$ cat config.mk
export PLATFORM = ihp-sg13g2
export DESIGN_NAME = mem_rd_port_arbiter
export DESIGN_NICKNAME = d
export VERILOG_FILES = /design/src/rtl/mem_rd_port_arbiter.sv
export SDC_FILE = /design/constraint.sdc
export NUM_CORES = 1
export LEC_CHECK = 0
export BUFFER_PORTS_ARGS = -buffer_cell sg13g2_buf_2
export CAP_MARGIN = 30
export CELL_PAD_IN_SITES_DETAIL_PLACEMENT = 1
export CELL_PAD_IN_SITES_GLOBAL_PLACEMENT = 1
export CORE_ASPECT_RATIO = 2
export CORE_UTILIZATION = 48
export CTS_CLUSTER_DIAMETER = 50
export DETAILED_ROUTE_END_ITERATION = 8
export PLACE_DENSITY = 0.88
export SLEW_MARGIN = 10
export SYNTH_ARGS = -nofsm -noshare
export SYNTH_HDL_FRONTEND = slang
export SYNTH_SLANG_ARGS = --single-unit
$ cat constraint.sdc
create_clock -name i_clk -period 5.3 [get_ports i_clk]
set_input_delay 0.265 -clock i_clk [delete_from_list [all_inputs] [get_ports i_clk]]
set_output_delay 0.265 -clock i_clk [all_outputs]
set_load 0.01 [all_outputs]
$ cat src/rtl/mem_rd_port_arbiter.sv
// Two-requester arbiter for a single burst memory read channel, with latched requests, grants and beat counting.
// Define MEM_RD_ARB_ROUND_ROBIN_EN for round-robin arbitration; the default build uses fixed priority with requester 0 first.
module mem_rd_port_arbiter #(
  parameter int              ADDRS_DW  = 21,
  parameter int              DW        = 16,
  parameter logic [DW-1:0]   IDLE_DATA = 16'd0
) (
  input  logic                i_clk,
  input  logic                i_rst,
  input  logic                i_req0_start,
  input  logic [ADDRS_DW-1:0] i_req0_addrs,
  input  logic [ADDRS_DW-1:0] i_req0_lengths,
  input  logic                i_req0_data_req,
  output logic [DW-1:0]       o_req0_data,
  output logic                o_req0_grant,
  input  logic                i_req1_start,
  input  logic [ADDRS_DW-1:0] i_req1_addrs,
  input  logic [ADDRS_DW-1:0] i_req1_lengths,
  input  logic                i_req1_data_req,
  output logic [DW-1:0]       o_req1_data,
  output logic                o_req1_grant,
  output logic                o_mem_rd_start,
  output logic [ADDRS_DW-1:0] o_mem_rd_addrs,
  output logic [ADDRS_DW-1:0] o_mem_rd_lengths,
  input  logic [DW-1:0]       i_mem_rd_data,
  output logic                o_mem_rd_data_req,
  output logic                o_busy,
  output logic [1:0]          o_ovf
);

  typedef enum logic [1:0] {
    ST_IDLE,
    ST_ISSUE,
    ST_XFER
  } state_t;

  state_t              state;
  state_t              state_nxt;
  logic                pend0;
  logic                pend1;
  logic [ADDRS_DW-1:0] sh_addrs0;
  logic [ADDRS_DW-1:0] sh_lengths0;
  logic [ADDRS_DW-1:0] sh_addrs1;
  logic [ADDRS_DW-1:0] sh_lengths1;
  logic                owner;
  logic                grant0;
  logic                grant1;
  logic [ADDRS_DW-1:0] beat_cnt;
  logic [ADDRS_DW-1:0] mem_addrs;
  logic [ADDRS_DW-1:0] mem_lengths;
  logic [1:0]          ovf;
  logic                prefer1;
  logic                sel;
  logic                clr0;
  logic                clr1;
  logic                issue;
  logic                beat;
  logic                last_beat;
  logic                owner_data_req;

`ifdef MEM_RD_ARB_ROUND_ROBIN_EN
  // Remembers who finished the last burst so the other side wins the next contention.
  logic last_owner;

  always_ff @(posedge i_clk or posedge i_rst) begin
    if (i_rst) begin
      last_owner <= 1'b1;
    end else if (last_beat) begin
      last_owner <= owner;
    end
  end

  assign prefer1 = ~last_owner;
`else
  assign prefer1 = 1'b0;
`endif

  assign owner_data_req = owner ? i_req1_data_req : i_req0_data_req;

  // Next-state logic: arbitration and zero-length drop in IDLE, beat counting in XFER.
  always_comb begin
    state_nxt = state;
    sel       = owner;
    clr0      = 1'b0;
    clr1      = 1'b0;
    issue     = 1'b0;
    beat      = 1'b0;
    last_beat = 1'b0;
    case (state)
      ST_IDLE: begin
        if (pend0 || pend1) begin
          sel  = pend1 && (!pend0 || prefer1);
          clr0 = ~sel;
          clr1 = sel;
          if ((sel ? sh_lengths1 : sh_lengths0) != '0) begin
            issue     = 1'b1;
            state_nxt = ST_ISSUE;
          end
        end
      end
      ST_ISSUE: begin
        state_nxt = ST_XFER;
      end
      ST_XFER: begin
        beat = owner_data_req;
        if (beat && (beat_cnt == mem_lengths - ADDRS_DW'(1))) begin
          last_beat = 1'b1;
          state_nxt = ST_IDLE;
        end
      end
      default: begin
        state_nxt = ST_IDLE;
      end
    endcase
  end

  always_ff @(posedge i_clk or posedge i_rst) begin
    if (i_rst) begin
      state <= ST_IDLE;
    end else begin
      state <= state_nxt;
    end
  end

  // A new start always lands in the shadow registers; the active burst uses its own copy.
  always_ff @(posedge i_clk or posedge i_rst) begin
    if (i_rst) begin
      pend0       <= 1'b0;
      pend1       <= 1'b0;
      sh_addrs0   <= '0;
      sh_lengths0 <= '0;
      sh_addrs1   <= '0;
      sh_lengths1 <= '0;
      ovf         <= 2'b00;
    end else begin
      pend0 <= (pend0 & ~clr0) | i_req0_start;
      pend1 <= (pend1 & ~clr1) | i_req1_start;
      ovf   <= {i_req1_start & (pend1 | grant1), i_req0_start & (pend0 | grant0)};
      if (i_req0_start) begin
        sh_addrs0   <= i_req0_addrs;
        sh_lengths0 <= i_req0_lengths;
      end
      if (i_req1_start) begin
        sh_addrs1   <= i_req1_addrs;
        sh_lengths1 <= i_req1_lengths;
      end
    end
  end

  always_ff @(posedge i_clk or posedge i_rst) begin
    if (i_rst) begin
      owner       <= 1'b0;
      grant0      <= 1'b0;
      grant1      <= 1'b0;
      beat_cnt    <= '0;
      mem_addrs   <= '0;
      mem_lengths <= '0;
    end else begin
      if (issue) begin
        owner       <= sel;
        grant0      <= ~sel;
        grant1      <= sel;
        mem_addrs   <= sel ? sh_addrs1 : sh_addrs0;
        mem_lengths <= sel ? sh_lengths1 : sh_lengths0;
      end
      if (last_beat) begin
        grant0   <= 1'b0;
        grant1   <= 1'b0;
        beat_cnt <= '0;
      end else if (beat) begin
        beat_cnt <= beat_cnt + ADDRS_DW'(1);
      end
    end
  end

  assign o_req0_grant      = grant0;
  assign o_req1_grant      = grant1;
  assign o_req0_data       = grant0 ? i_mem_rd_data : IDLE_DATA;
  assign o_req1_data       = grant1 ? i_mem_rd_data : IDLE_DATA;
  assign o_mem_rd_start    = (state == ST_ISSUE);
  assign o_mem_rd_addrs    = mem_addrs;
  assign o_mem_rd_lengths  = mem_lengths;
  assign o_mem_rd_data_req = (state == ST_XFER) && owner_data_req;
  assign o_busy            = (state != ST_IDLE);
  assign o_ovf             = ovf;

endmodule
$ cat ihp-sg13g2_excerpts/config.mk
# Some lines of ihp-sg13g2/config.mk
# A value set with ?= is a default, which the design's own settings replace.
export DONT_USE_CELLS += \
sg13g2_lgcp_1 \
sg13g2_sighold \
sg13g2_slgcp_1 \
sg13g2_dfrbp_2
export IO_PLACER_V ?= Metal2
export IO_PLACER_H ?= Metal3
export MIN_ROUTING_LAYER    ?= Metal2
export MAX_ROUTING_LAYER    ?= Metal5
$ cat ihp-sg13g2_excerpts/tech.lef
# Some lines of ihp-sg13g2/lef/sg13g2_tech.lef
LAYER Metal2
  TYPE ROUTING ;
  DIRECTION VERTICAL ;
  PITCH 0.48 ;
  WIDTH 0.20 ;
END Metal2
LAYER Metal3
  TYPE ROUTING ;
  DIRECTION HORIZONTAL ;
  PITCH 0.42 ;
  WIDTH 0.20 ;
END Metal3
LAYER Metal4
  TYPE ROUTING ;
  DIRECTION VERTICAL ;
  PITCH 0.48 ;
  WIDTH 0.20 ;
END Metal4
LAYER Metal5
  TYPE ROUTING ;
  DIRECTION HORIZONTAL ;
  PITCH 0.42 ;
  WIDTH 0.20 ;
END Metal5
# Some lines of ihp-sg13g2/lef/sg13g2_stdcell.lef
SITE CoreSite
  CLASS CORE ;
  SIZE 0.48 BY 3.78 ;
END CoreSite
$ cat ihp-sg13g2_excerpts/setRC.tcl
# Some lines of ihp-sg13g2/setRC.tcl
# kohm/um and pF/um, for estimates until the routed wires are extracted.
set_layer_rc -layer Metal2 -resistance 2.53519E-03 -capacitance 1.69121E-04
set_layer_rc -layer Metal3 -resistance 1.54329E-03 -capacitance 1.82832E-04
set_layer_rc -layer Metal4 -resistance 6.31424E-04 -capacitance 1.66454E-04
set_layer_rc -layer Metal5 -resistance 6.84051E-04 -capacitance 8.57431E-05
set_wire_rc -signal -resistance 2.07259E-03 -capacitance 1.73072E-04
set_wire_rc -clock -resistance 2.48603E-03 -capacitance 1.44812E-04
$ cat ihp-sg13g2_excerpts/cells.lib
/* Parts of the Liberty data used for synthesis and timing (excerpt, values as in the source).
   Cells: for some kinds of gate, the type with the most total area after synthesis of run 1. It
   also covers part of the worst setup path after synthesis of run 1. Delay tables are given for
   some arcs of that path, cut to the rows and columns near its slews and loads. Other cells,
   attributes and tables are omitted. */
/* ihp-sg13g2/lib/sg13g2_stdcell_typ_1p20V_25C.lib */
library (sg13g2_stdcell_typ_1p20V_25C) {
  delay_model : table_lookup;
  capacitive_load_unit (1,pf);
  leakage_power_unit : "1pW";
  time_unit : "1ns";
  voltage_unit : "1V";
  nom_temperature : 25;
  nom_voltage : 1.2;
  operating_conditions (sg13g2_stdcell_typ_1p20V_25C) {
    process : 1;
    temperature : 25;
    voltage : 1.2;
  }
  lu_table_template (TIMING_DELAY_7x7ds1) {
    variable_1 : input_net_transition;
    variable_2 : total_output_net_capacitance;
  }
  cell (sg13g2_a21oi_1) {
    area : 9.072;
    cell_leakage_power : 114.477;
    pin (Y) {
      direction : "output";
      function : "!((A1*A2)+B1)";
    }
    pin (A1) {
      direction : "input";
      capacitance : 0.00301392;
    }
    pin (A2) {
      direction : "input";
      capacitance : 0.00304949;
    }
    pin (B1) {
      direction : "input";
      capacitance : 0.00287829;
    }
  }
  cell (sg13g2_and4_1) {
    area : 14.5152;
    pin (X) {
      direction : "output";
      function : "(A*B*C*D)";
      timing () {
        related_pin : "B";
        timing_sense : positive_unate;
        timing_type : combinational;
        cell_rise (TIMING_DELAY_7x7ds1) {
          index_1 ("0.0186, 0.0966");
          index_2 ("0.001, 0.0234");
          values ( \
            "0.127583, 0.210797", \
            "0.157046, 0.240545" \
          );
        }
      }
    }
    pin (A) {
      direction : "input";
      capacitance : 0.00236977;
    }
    pin (B) {
      direction : "input";
      capacitance : 0.00249579;
    }
    pin (C) {
      direction : "input";
      capacitance : 0.00249119;
    }
    pin (D) {
      direction : "input";
      capacitance : 0.00249915;
    }
  }
  cell (sg13g2_buf_4) {
    area : 14.5152;
    pin (X) {
      direction : "output";
      function : "A";
      timing () {
        related_pin : "A";
        timing_sense : positive_unate;
        timing_type : combinational;
        cell_fall (TIMING_DELAY_7x7ds1) {
          index_1 ("0.0186, 0.0966, 0.174");
          index_2 ("0.001, 0.0936");
          values ( \
            "0.0624446, 0.126646", \
            "0.0998451, 0.165055", \
            "0.124525, 0.191821" \
          );
        }
      }
    }
    pin (A) {
      direction : "input";
      capacitance : 0.00370215;
    }
  }
  cell (sg13g2_dfrbpq_1) {
    area : 48.9888;
    cell_leakage_power : 510.516;
    pin (Q) {
      direction : "output";
      function : "IQ";
      timing () {
        related_pin : "CLK";
        timing_sense : non_unate;
        timing_type : rising_edge;
        cell_fall (TIMING_DELAY_7x7ds1) {
          index_1 ("0.0186, 0.0966, 0.174");
          index_2 ("0.001, 0.0234");
          values ( \
            "0.154285, 0.209118", \
            "0.191894, 0.246853", \
            "0.217177, 0.272107" \
          );
        }
      }
    }
    pin (CLK) {
      direction : "input";
      capacitance : 0.00276968;
    }
    pin (D) {
      direction : "input";
      capacitance : 0.00141962;
    }
    pin (RESET_B) {
      direction : "input";
      capacitance : 0.00508666;
    }
    ff (IQ,IQN) {
      clear : "RESET_B'";
      clocked_on : "CLK";
      next_state : "D";
    }
  }
  cell (sg13g2_mux2_1) {
    area : 18.144;
    cell_leakage_power : 246.339;
    pin (X) {
      direction : "output";
      function : "(!S*A0)+(S*A1)";
    }
    pin (A0) {
      direction : "input";
      capacitance : 0.00278055;
    }
    pin (A1) {
      direction : "input";
      capacitance : 0.00288461;
    }
    pin (S) {
      direction : "input";
      capacitance : 0.00505031;
    }
  }
  cell (sg13g2_nand4_1) {
    area : 10.8864;
    pin (Y) {
      direction : "output";
      function : "!(A*B*C*D)";
      timing () {
        related_pin : "C";
        timing_sense : negative_unate;
        timing_type : combinational;
        cell_fall (TIMING_DELAY_7x7ds1) {
          index_1 ("0.0186, 0.0966");
          index_2 ("0.001, 0.0234");
          values ( \
            "0.0791897, 0.257114", \
            "0.10484, 0.287102" \
          );
        }
      }
    }
    pin (A) {
      direction : "input";
      capacitance : 0.00287103;
    }
    pin (B) {
      direction : "input";
      capacitance : 0.00301034;
    }
    pin (C) {
      direction : "input";
      capacitance : 0.00302907;
    }
    pin (D) {
      direction : "input";
      capacitance : 0.00299934;
    }
  }
  cell (sg13g2_nor2_1) {
    area : 7.2576;
    cell_leakage_power : 82.9235;
    pin (Y) {
      direction : "output";
      function : "!(A+B)";
    }
    pin (A) {
      direction : "input";
      capacitance : 0.00304068;
    }
    pin (B) {
      direction : "input";
      capacitance : 0.00291906;
    }
  }
  cell (sg13g2_nor4_2) {
    area : 21.7728;
    pin (Y) {
      direction : "output";
      function : "!(A+B+C+D)";
      timing () {
        related_pin : "D";
        timing_sense : negative_unate;
        timing_type : combinational;
        cell_rise (TIMING_DELAY_7x7ds1) {
          index_1 ("0.0186, 0.0966");
          index_2 ("0.001, 0.0468");
          values ( \
            "0.0622659, 0.339914", \
            "0.0865372, 0.365531" \
          );
        }
      }
    }
    pin (A) {
      direction : "input";
      capacitance : 0.00575888;
    }
    pin (B) {
      direction : "input";
      capacitance : 0.00571716;
    }
    pin (C) {
      direction : "input";
      capacitance : 0.00567206;
    }
    pin (D) {
      direction : "input";
      capacitance : 0.00553397;
    }
  }
  cell (sg13g2_or4_1) {
    area : 14.5152;
    pin (X) {
      direction : "output";
      function : "(A+B+C+D)";
      timing () {
        related_pin : "B";
        timing_sense : positive_unate;
        timing_type : combinational;
        cell_fall (TIMING_DELAY_7x7ds1) {
          index_1 ("0.0186, 0.0966, 0.174");
          index_2 ("0.001, 0.0234, 0.039");
          values ( \
            "0.181325, 0.268258, 0.309495", \
            "0.207851, 0.294941, 0.336359", \
            "0.227657, 0.315357, 0.35701" \
          );
        }
      }
    }
    pin (A) {
      direction : "input";
      capacitance : 0.00258785;
    }
    pin (B) {
      direction : "input";
      capacitance : 0.00249715;
    }
    pin (C) {
      direction : "input";
      capacitance : 0.00246439;
    }
    pin (D) {
      direction : "input";
      capacitance : 0.00238229;
    }
  }
}
# The excerpt's cells in the synthesized netlist of run 1
# lib_cell n total_area_um2
set synth_cells_by_type {}
lappend synth_cells_by_type {dfrbpq_1 156 7642.3}
lappend synth_cells_by_type {mux2_1 90 1633.0}
lappend synth_cells_by_type {a21oi_1 88 798.3}
lappend synth_cells_by_type {nor2_1 67 486.3}
lappend synth_cells_by_type {or4_1 10 145.2}
lappend synth_cells_by_type {nand4_1 12 130.6}
lappend synth_cells_by_type {nor4_2 4 87.1}
lappend synth_cells_by_type {buf_4 4 58.1}
lappend synth_cells_by_type {and4_1 2 29.0}
lappend synth_cells_by_type {{other types (21)} 304 2939.1}
lappend synth_cells_by_type {{all cells} 737 13948.9}

# Worst setup path after synthesis of run 1, arc by arc
# OpenSTA, ideal clock, no wires.
dict set report synth_path_start {
  path_kind {register -> register}
  launch_clk_at_ns 0.0000
}
# lib_cell arc edges input_transition_ns load_pF cell_delay_ns
set synth_path_arcs {}
lappend synth_path_arcs {dfrbpq_1 {CLK to Q} {rise to fall} 0.0000 0.0184 0.1879}
lappend synth_path_arcs {buf_8 {A to X} {fall to fall} 0.0644 0.0193 0.0914}
lappend synth_path_arcs {or4_1 {B to X} {fall to fall} 0.0244 0.0036 0.1932}
lappend synth_path_arcs {buf_4 {A to X} {fall to fall} 0.0440 0.0134 0.0832}
lappend synth_path_arcs {nor4_2 {D to Y} {fall to rise} 0.0263 0.0263 0.2181}
lappend synth_path_arcs {xnor2_1 {A to Y} {rise to rise} 0.2775 0.0025 0.1504}
lappend synth_path_arcs {and4_1 {B to X} {rise to rise} 0.0803 0.0031 0.1588}
lappend synth_path_arcs {nand4_1 {C to Y} {rise to fall} 0.0399 0.0081 0.1426}
lappend synth_path_arcs {nor4_2 {C to Y} {fall to rise} 0.1265 0.0264 0.2767}
lappend synth_path_arcs {buf_8 {A to X} {rise to rise} 0.2828 0.0384 0.1590}
lappend synth_path_arcs {nor2_1 {A to Y} {rise to fall} 0.0438 0.0014 0.0348}
dict set report synth_capture {
  arrival_time_ns 1.6962
  t_required_ns 5.1804
  slack_ns 3.4842
}

==> flow_summary_export.csv, run 1 <==
group,metric,value,unit
run_status,outcome,"complete, but fails checks",
run_status,failed_checks,"fanout limit",
drt,drtAntennaViolNets,0,
die,die_x,156,um
final_layout,diodes,0,
timing,fin_crit_sh,0.435,
drt,firstDrtPassIters,5,
timing,setup_violations,0,
timing,worst_slack,3.00,ns
drt,drc,0,
yosys,synth_top_area_share,0.548,
clock_network,cts_sinks,156,
yosys,syn_area_per_cell,18.9,um2
worst_hold_path,hold_class,"input port to flip-flop",
drt,viasPerCell,6.52,
drt,post_drt_wl_per_cell,35.7,um
clock_network,ctsHtreeMaxLevel,5,
yosys,netlist_top_cells_area,"dfrbpq_1, mux2_1, a21oi_1",
setup_path,cp_max_fo,8,
drt,vias,6475,
power,powerDensity,270,mW/mm2
die,io_pins,187,
placed_design,dp_hpwl,25.9,mm
placed_design,portBuffers,186,
setup_path,timing.rr.end,"o_mem_rd_addrs[6]$_DFFE_PP0P_",
die,start_util,0.488,
clock_network,cts_tree,"done",
grt,grt.overflow.total,0,
clock_network,clk_pin_slew,0.03,ns
grt,antenna_found_initial,0,
timing,clock-skew-final,0.00995,ns
setup_path,required,5.54,ns
final_layout,fill_cells,1793,
timing,max_clock_freq,434,MHz
timing,final_hold_viol_count,0,
timing,drv_fanout,1,
yosys,yosysMostFrequentCell,"dfrbpq_1",
yosys,syn_inst,737,
yosys,ys_seq_elements,156,
setup_path,end_kind,"flip-flop",
yosys,yosysTopAreaCell,"dfrbpq_1",
grt,grt_max_degree,17,
clock_network,post-cts-setup-buffer-count,0,
final_layout,drive_gt1_frac,0.244,
worst_hold_path,hold_depth,2,
placed_design,pre_cts_slack,3.09,ns
power,ir_drop,3.30,mV
timing,fin_crit,2.30,ns
clock_network,cts_resized,0,
drt,dr.first_iter.drc_count,374,
yosys,synth_fp_nets,843,
worst_hold_path,hold_end,"sh_addrs0[18]$_DFFE_PP0P_",
final_layout,design_area,0.0172,mm2
setup_path,critPathArrivalTime,2.55,ns
yosys,netlist_area,0.0139,mm2
yosys,yosysWarnings,1,
clock_network,clockBufferDepth,3,
final_layout,area_growth,23.3,%
drt,drt-total-wl,35.4,mm
grt,grt_pass1_vias,6807,
final_layout,fin_util,0.602,
setup_path,crit_path_start_kind,"flip-flop",
placed_design,gp_congestion,0.547,
run,max_cap_viol_count,0,
worst_hold_path,min_from,"i_req0_addrs[18]",
yosys,ys.flop_type,"dfrbpq_1",
power,leakagePower,735,nW
yosys,ys_types,30,
timing,fin_setup_tns,0,ns
setup_path,path_class,"flip-flop to flip-flop",
timing,tightest_slew,0.385,ns
clock_network,hold_buffers,0,
die,die-area,0.0429,mm2
die,num_rows,63,
setup_path,reg2reg_setup_slack,3.00,ns
timing,finalMaxSlewViolations,0,
die,core_area,0.0286,mm2
setup_path,r2r_cells,12,
final_layout,nets,1097,
clock_network,clkLatencyLatePin,0.37,ns
die,die_y,276,um
setup_path,r2r-start,"sh_lengths0[17]$_DFFE_PP0P_",
yosys,synthTopCellsByCount,"dfrbpq_1, mux2_1, a21oi_1",
grt,grt_pass1_wl,53.3,mm
timing,slew_headroom,0.847,
die,nWellTaps,0,
grt,grt_usage,0.111,
placed_design,dpl_cell_area,0.0157,mm2
timing,rsz0062_at_grt,"no",
clock_network,numCtsBuffers,49,
yosys,seq_area_frac_synth,0.548,
clock_network,clockRootBuffer,"buf_8",
==> how the worst max path moves through the flow <==
| stage | start | end | slack (ns) | cells after the start |
|---|---|---|---|---|
| 2_1_floorplan | i_rst | beat_cnt[0]$_DFFE_PP0P_ | 2.17 | 1 |
| 3_5_place_dp | pend1$_DFF_PP0_ | o_mem_rd_addrs[0]$_DFFE_PP0P_ | 3.09 | 12 |
| 5_1_grt | sh_lengths0[17]$_DFFE_PP0P_ | o_mem_rd_addrs[2]$_DFFE_PP0P_ | 2.76 | 12 |
| 6_report | sh_lengths0[17]$_DFFE_PP0P_ | o_mem_rd_addrs[6]$_DFFE_PP0P_ | 3.00 | 12 |
| 3_3_place_gp | o_mem_rd_lengths[6]$_DFFE_PP0P_ | o_req0_grant$_DFFE_PP0P_ | 3.20 | 9 |
| 4_1_cts | sh_lengths1[15]$_DFFE_PP0P_ | o_mem_rd_addrs[2]$_DFFE_PP0P_ | 3.01 | 12 |
==> report_power, final <==
part / switching [mW] / internal [mW]
Clock: 0.407 / 0.896
Sequential: 0.178 / 1.95
Combinational: 0.719 / 0.499
Total: 1.30 / 3.35
==> routing by layer <==
| layer | track usage | vias to the layer above | wire length, um |
|---|---|---|---|
| Metal2 | 0.317 | 3156 | 21500 |
| Metal4 | 0.00186 | 0 | 901 |
| Metal3 | 0.145 | 139 | 13000 |
| Metal1 | - | 3180 | - |
| Metal5 | 0 | - | 0 |
==> area by class of cell <==
| cell class | instances | area, um2 | area share |
|---|---|---|---|
| multi-input cells | 510 | 5730 | 0.333 |
| inverters | 13 | 70.8 | 0.00411 |
| clock buffers | 49 | 1500 | 0.0874 |
| clock inverters | 4 | 21.8 | 0.00127 |
| flip-flops and latches | 156 | 7640 | 0.444 |
| repair buffers | 261 | 2230 | 0.130 |
==> registers in the layout, summed over array words and instances (netlist names) <==
| register | count |
|---|---|
| beat_cnt | 21 |
| o_mem_rd_addrs | 21 |
| o_mem_rd_lengths | 21 |
| sh_addrs0 | 21 |
| sh_addrs1 | 21 |
| sh_lengths0 | 21 |
| sh_lengths1 | 21 |
| o_ovf | 2 |
| state | 2 |
| o_req0_grant | 1 |
| o_req1_grant | 1 |
| owner | 1 |
| pend0 | 1 |
| pend1 | 1 |
==> cell families after synthesis <==
logic type	Yosys count	synth area share
simple gates	273	0.182
mux	90	0.117
xor+xnor	38	0.0395
buf+inv	71	0.0412
flops	156	0.548
compound gates	109	0.0723
==> critical path, stage by stage, from the launching register on <==
cell and delay [ns]:
dfrbpq_1 0.19, or4_1 0.26, nor4_1 0.18, a22oi_1 0.15
o21ai_1 0.14, a21oi_1 0.23, buf_1 0.21, buf_1 0.17
buf_1 0.18, buf_1 0.15, buf_1 0.16, nor2_1 0.11
a21oi_1 0.05
==> placed cells by master (no fill, tap or decap), types with 13 or more instances in the layout <==
cell type  count
mux2_1        90
xnor2_1       19
a21oi_1       88
buf_8         33
and2_1        41
o21ai_1       13
xor2_1        19
buf_2        186
nor4_1        18
dfrbpq_1     156
buf_1         75
nor2_1        67
nor2b_1       49
inv_1         17
nand2_1       18
buf_16        16
==> stage by stage <==
stage / std cells / hold slack (ns) / total power [mW]
final: 993 / 0.0869 / 4.65
after global routing: 993 / 0.0407 / 4.85
after CTS: 993 / 0.0465 / 4.65
after detailed placement: 940 / 0.298 / 3.30
after global placement: 940 / 0.295 / 3.24
after floorplan: 737 / 0.293 / 2.83
Power figures use the tool's default switching activity.
==> run 2: changes to the inputs <==
ABC_AREA = 1   (was default)
CORE_UTILIZATION = 39   (was 48)
PLACE_DENSITY = 0.78   (was 0.88)
clock period = 2.09 ns   (was 5.3 ns; I/O delays follow)
==> run 2 against run 1 <==
The flow finishes with violations (setup timing). First-iteration DRC count increased by 22%. Cell area increased by 10%. Fmax increased by 4.6%. Combinational power decreased by 42%. Clock power increased by 100%. Via count increased by 16%. Final cell count increased by 30%. Clock-buffer cell count decreased by 8. Register-to-register slack got worse by 3.1 ns.
==> flow_summary_export.csv, run 2 <==
group,metric,value,unit
setup_path,cp_max_fo,8,
grt,grt_pass1_vias,7622,
run_status,failed_checks,"setup timing",
final_layout,layout_common_cells,"nand2_1, buf_2, dfrbpq_1, o21ai_1, inv_1",
setup_path,path_common_cell,"nand3_1",
clock_network,numCtsBuffers,41,
yosys,netlist_top_cells_area,"dfrbpq_1, nand2_1, o21ai_1",
die,num_rows,70,
clock_network,cts_tree,"done",
setup_path,cp_slowest_cell,"nor3_2",
power,ir_drop,29.7,mV
timing,max_clock_freq,454,MHz
yosys,ys.flop_type,"dfrbpq_1",
final_layout,layout.cells.non_filler,1288,
setup_path,required,2.26,ns
setup_path,path_class,"flip-flop to flip-flop",
final_layout,fin_util,0.537,
final_layout,area_growth,35.4,%
die,core_area,0.0353,mm2
die,io_pins,187,
final_layout,final_common_cell,"nand2_1",
yosys,netlist_area,0.0140,mm2
clock_network,clockRootBuffer,"buf_8",
timing,whs,0.0206,ns
final_layout,nets,1392,
timing,final_hold_viol_count,0,
timing,finalMaxSlewViolations,0,
drt,viasPerCell,5.83,
worst_hold_path,hold_class,"input port to flip-flop",
timing,fin_setup_tns,-2.54,ns
setup_path,crit_path_start_kind,"flip-flop",
yosys,seq_area_frac_synth,0.546,
power,leakagePower,1030,nW
clock_network,clockBufferDepth,3,
timing,tightest_slew,0.295,ns
yosys,synth-simple-area-share,0.201,
yosys,ys_types,25,
drt,drc,0,
drt,vias,7508,
run_status,outcome,"complete, but fails checks",
timing,rsz0062_at_grt,"yes",
drt,dr.first_iter.drc_count,458,
timing,fin_crit_sh,1.05,
clock_network,cts_sinks,156,
yosys,synth_comb_area_leader,"simple AND/OR/NAND/NOR gates",
die,die-area,0.0512,mm2
setup_path,end_kind,"flip-flop",
power,powerDensity,409,mW/mm2
drt,firstDrtPassIters,5,
setup_path,path_cells,"nor2_2 > nand4_1 > nor3_2 > nand3_1 > buf_1 > buf_1 > nand2_1 > nand3_1 > nand2_1 > nand3_1 > nor2b_2 > nand3_1 > nor2b_1 > nand3_1 > nor2b_2 > nand3_1 > nor3_2 > buf_8 > buf_16 > nor2b_2",
placed_design,dp_hpwl,25.6,mm
setup_path,critical-path-max-stage-delay,0.19,ns
placed_design,gp_congestion,0.532,
timing,drv_fanout,0,
yosys,yosys.area_share.xor_xnor,0.0311,
yosys,synthTopCellsByCount,"nand2_1, dfrbpq_1, o21ai_1",
setup_path,crit_buf_inv,4,
drt,drt-total-wl,39.7,mm
timing,slew_headroom,0.882,
timing,setup_violations,24,
yosys,synth_fp_nets,992,
drt,drtAntennaViolNets,0,
clock_network,ctsHtreeMaxLevel,5,
yosys,synth_top_area_share,0.546,
timing,clock-skew-final,0.00832,ns
timing,worst_slack,-0.113,ns
placed_design,portBuffers,186,
setup_path,path_delay_family,"simple AND/OR/NAND/NOR gates",
yosys,synthMuxAreaShare,0.0518,
yosys,syn_inst,886,
yosys,yosysTopAreaCell,"dfrbpq_1",
yosys,synth_compound_area_frac,0.0964,
grt,grt_usage,0.0975,
placed_design,dp.cells,1157,
clock_network,clkLatencyLatePin,0.29,ns
yosys,yosysMostFrequentCell,"nand2_1",
grt,grt_pass1_wl,56.9,mm
grt,antenna_found_initial,0,
yosys,yosysWarnings,1,
final_layout,drive_gt1_frac,0.227,
yosys,syn_area_per_cell,15.8,um2
die,nWellTaps,0,
grt,grt.overflow.total,0,
grt,grt_max_degree,9,
drt,post_drt_wl_per_cell,30.8,um
timing,fin_crit,2.20,ns
setup_path,critPathArrivalTime,2.38,ns
yosys,ys_seq_elements,156,
run,max_cap_viol_count,0,
die,die_x,169,um
final_layout,fill_cells,2381,
die,die_y,303,um
final_layout,diodes,0,
die,start_util,0.397,
clock_network,clk_pin_slew,0.02,ns
-- run 2: cell type report --
type                            instances  area [um2]  area share
Sequential cell                       156        7650       0.403
Multi-Input combinational cell        562        5370       0.283
Timing Repair Buffer                  397        4080       0.215
Clock buffer                           41        1140      0.0602
Inverter                              128         713      0.0376
Clock inverter                          4        21.8     0.00115
-- run 2: power by group --
part | switching (mW) | internal, mW
sequential | 0.121 | 4.27
clock | 0.941 | 1.72
combinational | 0.333 | 0.373
-- run 2: what timing repair did --
action	CTS	global route
pin swaps	2	4
setup buffers	5	2
hold buffers	75	4
gates resized for setup	12	3
endpoints found under the hold margin	75	4
setup endpoints to repair	24	24
-- run 2: worst paths after layout --
path | from | endpoint | slack [ns] | cells past startpoint
setup / recovery | o_mem_rd_lengths[1]$_DFFE_PP0P_ | beat_cnt[7]$_DFFE_PP0P_ | -0.11 | 20
setup reg to reg | o_mem_rd_lengths[1]$_DFFE_PP0P_ | beat_cnt[7]$_DFFE_PP0P_ | -0.11 | 20
hold reg to reg | o_mem_rd_addrs[15]$_DFFE_PP0P_ | o_mem_rd_addrs[15]$_DFFE_PP0P_ | 0.29 | 2
max in group asynchronous | i_rst | sh_lengths0[15]$_DFFE_PP0P_ | 1.26 | 5
hold / removal | i_req0_lengths[6] | sh_lengths0[6]$_DFFE_PP0P_ | 0.02 | 2
min in group asynchronous | i_rst | sh_addrs1[17]$_DFFE_PP0P_ | 0.09 | 2
-- run 2: metrics by stage --
stage | setup WS [ns] | power [mW] | cell area [um2]
2_1_floorplan | 0.0224 | 4.76 | 14000
3_3_place_gp | -0.0533 | 4.95 | 16400
3_5_place_dp | -0.120 | 4.98 | 16400
4_1_cts | -0.0660 | 7.65 | 18900
5_1_grt | -0.319 | 7.97 | 19000
6_report | -0.113 | 7.76 | 19000
-- run 2: logic make-up after synthesis --
group           after synthesis
simple gates                344
mux                          40
buf+inv                     168
compound gates              148
xor+xnor                     30
flops                       156
-- run 2: per-layer routing --
metal / routed length (um) / vias up / part of all wire / global-route usage
Metal1: - / 3742 / - / -
Metal2: 22900 / 3555 / 0.58 / 0.270
Metal3: 15000 / 207 / 0.38 / 0.129
Metal4: 1860 / 4 / 0.047 / 0.00668
Metal5: 1 / - / 0.000025 / 0
-- run 2: worst register-to-register path, stage by stage (launching register included) --
cell and delay [ns]:
dfrbpq_2 0.18, nor2_2 0.07, nand4_1 0.14, nor3_2 0.19
nand3_1 0.15, buf_1 0.10, buf_1 0.07, nand2_1 0.05
nand3_1 0.08, nand2_1 0.06, nand3_1 0.10, nor2b_2 0.08
nand3_1 0.09, nor2b_1 0.09, nand3_1 0.15, nor2b_2 0.07
nand3_1 0.09, nor3_2 0.10, buf_8 0.12, buf_16 0.08
nor2b_2 0.03
==> run 3: changes to the inputs <==
CORE_ASPECT_RATIO = 0.6   (was 2)
==> run 3 against run 2 <==
The flow finishes with violations (fanout limit, setup timing). Die area decreased by 0.72%. Cell area rose by 2.4%. Core utilization up 1.6 points. Sequential power barely moved. Worst hold slack better by 0.16 ns. Non-clock buffer count fell by 2. Register-to-register slack worse by 0.04 ns. Largest cell class unchanged.
==> flow_summary_export.csv, run 3 (synthesis gave the netlist of run 2 again) <==
group,metric,value,unit
run_status,outcome,"complete, but fails checks",
run_status,failed_checks,"fanout limit, setup timing",
clock_network,numCtsBuffers,49,
drt,drt-total-wl,37.9,mm
grt,antenna_found_initial,0,
die,nWellTaps,0,
grt,grt.overflow.total,0,
grt,grt_max_degree,17,
final_layout,multiInputGateArea,0.00537,mm2
setup_path,crit_path_start_kind,"flip-flop",
clock_network,clockRootBuffer,"buf_8",
worst_hold_path,hold_class,"input port to flip-flop",
timing,whs,0.176,ns
clock_network,clockBufferDepth,3,
die,die-area,0.0508,mm2
timing,slew_headroom,0.865,
clock_network,cts_tree,"done",
timing,drv_fanout,1,
final_layout,layout_common_cells,"nand2_1, buf_2, dfrbpq_1, o21ai_1, inv_1",
timing,fin_crit_sh,1.08,
power,leakagePower,1000,nW
setup_path,reg2reg_setup_slack,-0.16,ns
timing,final_hold_viol_count,0,
grt,grt_pass1_vias,7985,
final_layout,nets,1398,
power,powerDensity,432,mW/mm2
die,core_area,0.0351,mm2
final_layout,drive_gt1_frac,0.232,
timing,fin_setup_tns,-3.47,ns
run,max_cap_viol_count,0,
placed_design,portBuffers,186,
final_layout,layout.cells.non_filler,1294,
placed_design,gp_congestion,0.508,
setup_path,cp_slowest_cell,"dfrbpq_2",
timing,fin_crit,2.25,ns
clock_network,clkLatencyLatePin,0.37,ns
die,die_y,182,um
drt,viasPerCell,5.65,
setup_path,path_class,"flip-flop to flip-flop",
setup_path,worstSetupStartpoint,"o_mem_rd_lengths[2]$_DFFE_PP0P_",
setup_path,required,2.33,ns
drt,post_drt_wl_per_cell,29.3,um
timing,rsz0062_at_grt,"yes",
setup_path,critPathArrivalTime,2.49,ns
final_layout,regArea,0.00765,mm2
die,die_x,280,um
die,num_rows,38,
final_layout,fin_util,0.553,
timing,clock-skew-final,0.00769,ns
setup_path,timing.rr.end,"beat_cnt[16]$_DFFE_PP0P_",
drt,dr.first_iter.drc_count,340,
worst_hold_path,hold_depth,3,
drt,vias,7314,
final_layout,fill_cells,2322,
worst_hold_path,hold_end,"sh_lengths0[19]$_DFFE_PP0P_",
setup_path,path_cells,"inv_8 > nand4_1 > nor3_2 > buf_2 > nand3_1 > buf_2 > nor2_1 > nand2_1 > nand2_1 > xnor2_1 > nor2b_2 > nand3_1 > nor2b_2 > nand3_1 > nor2b_2 > nand3_1 > nor3_2 > buf_8 > buf_16 > nor2b_2",
placed_design,dp.cells,1144,
die,io_pins,187,
setup_path,end_kind,"flip-flop",
drt,drtAntennaViolNets,0,
final_layout,area_growth,38.6,%
final_layout,final_common_cell,"nand2_1",
setup_path,critical-path-max-stage-delay,0.21,ns
drt,drc,0,
drt,firstDrtPassIters,4,
timing,worst_slack,-0.157,ns
final_layout,diodes,0,
timing,max_clock_freq,445,MHz
grt,grt_pass1_wl,58.1,mm
setup_path,cp_max_fo,8,
clock_network,clk_pin_slew,0.03,ns
clock_network,ctsHtreeMaxLevel,5,
timing,finalMaxSlewViolations,0,
power,ir_drop,6.38,mV
timing,tightest_slew,0.339,ns
placed_design,dp_hpwl,26.6,mm
timing,setup_violations,24,
clock_network,cts_sinks,156,
die,start_util,0.399,
setup_path,r2r_cells,20,
placed_design,pre_cts_slack,-0.167,ns
setup_path,r2r-start,"o_mem_rd_lengths[2]$_DFFE_PP0P_",
grt,grt_usage,0.0980,
worst_hold_path,min_from,"i_req0_start",
## run 3: changes by cell type in the layout (fill, tap and decap cells not counted), moves of 2 or more
| cell | delta |
|---|---|
| buf_1 | -8 |
| buf_16 | +9 |
| buf_2 | -2 |
| dlygate4sd3_1 | +9 |
| nand2_1 | -2 |
| nand2_2 | +2 |
| nor2_1 | +3 |
| nor2_2 | -3 |
| nor2b_1 | -2 |
| nor2b_2 | +2 |
## run 3: worst max path at each step
stage                                          end  slack (ns)
after floorplan           beat_cnt[14]$_DFFE_PP0P_        0.02
after global placement    beat_cnt[20]$_DFFE_PP0P_       -0.07
after detailed placement  beat_cnt[20]$_DFFE_PP0P_       -0.17
after CTS                 beat_cnt[10]$_DFFE_PP0P_       -0.17
after global routing      beat_cnt[16]$_DFFE_PP0P_       -0.36
final                     beat_cnt[16]$_DFFE_PP0P_       -0.16
## run 3: metal layers
metal | global-route usage | wire, um | up-vias
Metal5 | 0 | 1 | -
Metal1 | - | - | 3754
Metal2 | 0.244 | 20700 | 3444
Metal4 | 0.000841 | 738 | 2
Metal3 | 0.155 | 16500 | 114
## run 3: timing repair
item | in CTS | in global routing
pin swaps | 9 | 15
hold buffers | 88 | 0
setup buffers | 6 | 5
gates resized for setup | 10 | 12
endpoints found under the hold margin | 85 | 0
endpoints found under the setup margin | 24 | 24
## run 3: final cells by class
type / count / area share
clock buffers: 49 / 0.0775
inverters: 128 / 0.0367
clock inverters: 4 / 0.00112
flip-flops and latches: 156 / 0.394
multi-input cells: 562 / 0.277
repair buffers: 395 / 0.214
## run 3: critical path, delay by kind of cell (launching register included)
family                 cells  cell delay [ns]
AND/OR/NAND/NOR           14             1.38
buffers and inverters      5             0.46
XOR/XNOR                   1             0.09
flip-flops                 1             0.21
## run 3: stage by stage
stage / power, mW / cell area [um2]
after floorplan: 4.76 / 14000
after global placement: 4.95 / 16200
after detailed placement: 4.97 / 16200
after CTS: 8.40 / 19300
after global routing: 8.66 / 19400
final: 8.40 / 19400
## run 3: power breakdown
part | internal [mW] | switching (mW)
combinational | 0.382 | 0.309
clock | 2.27 | 1.06
sequential | 4.27 | 0.102
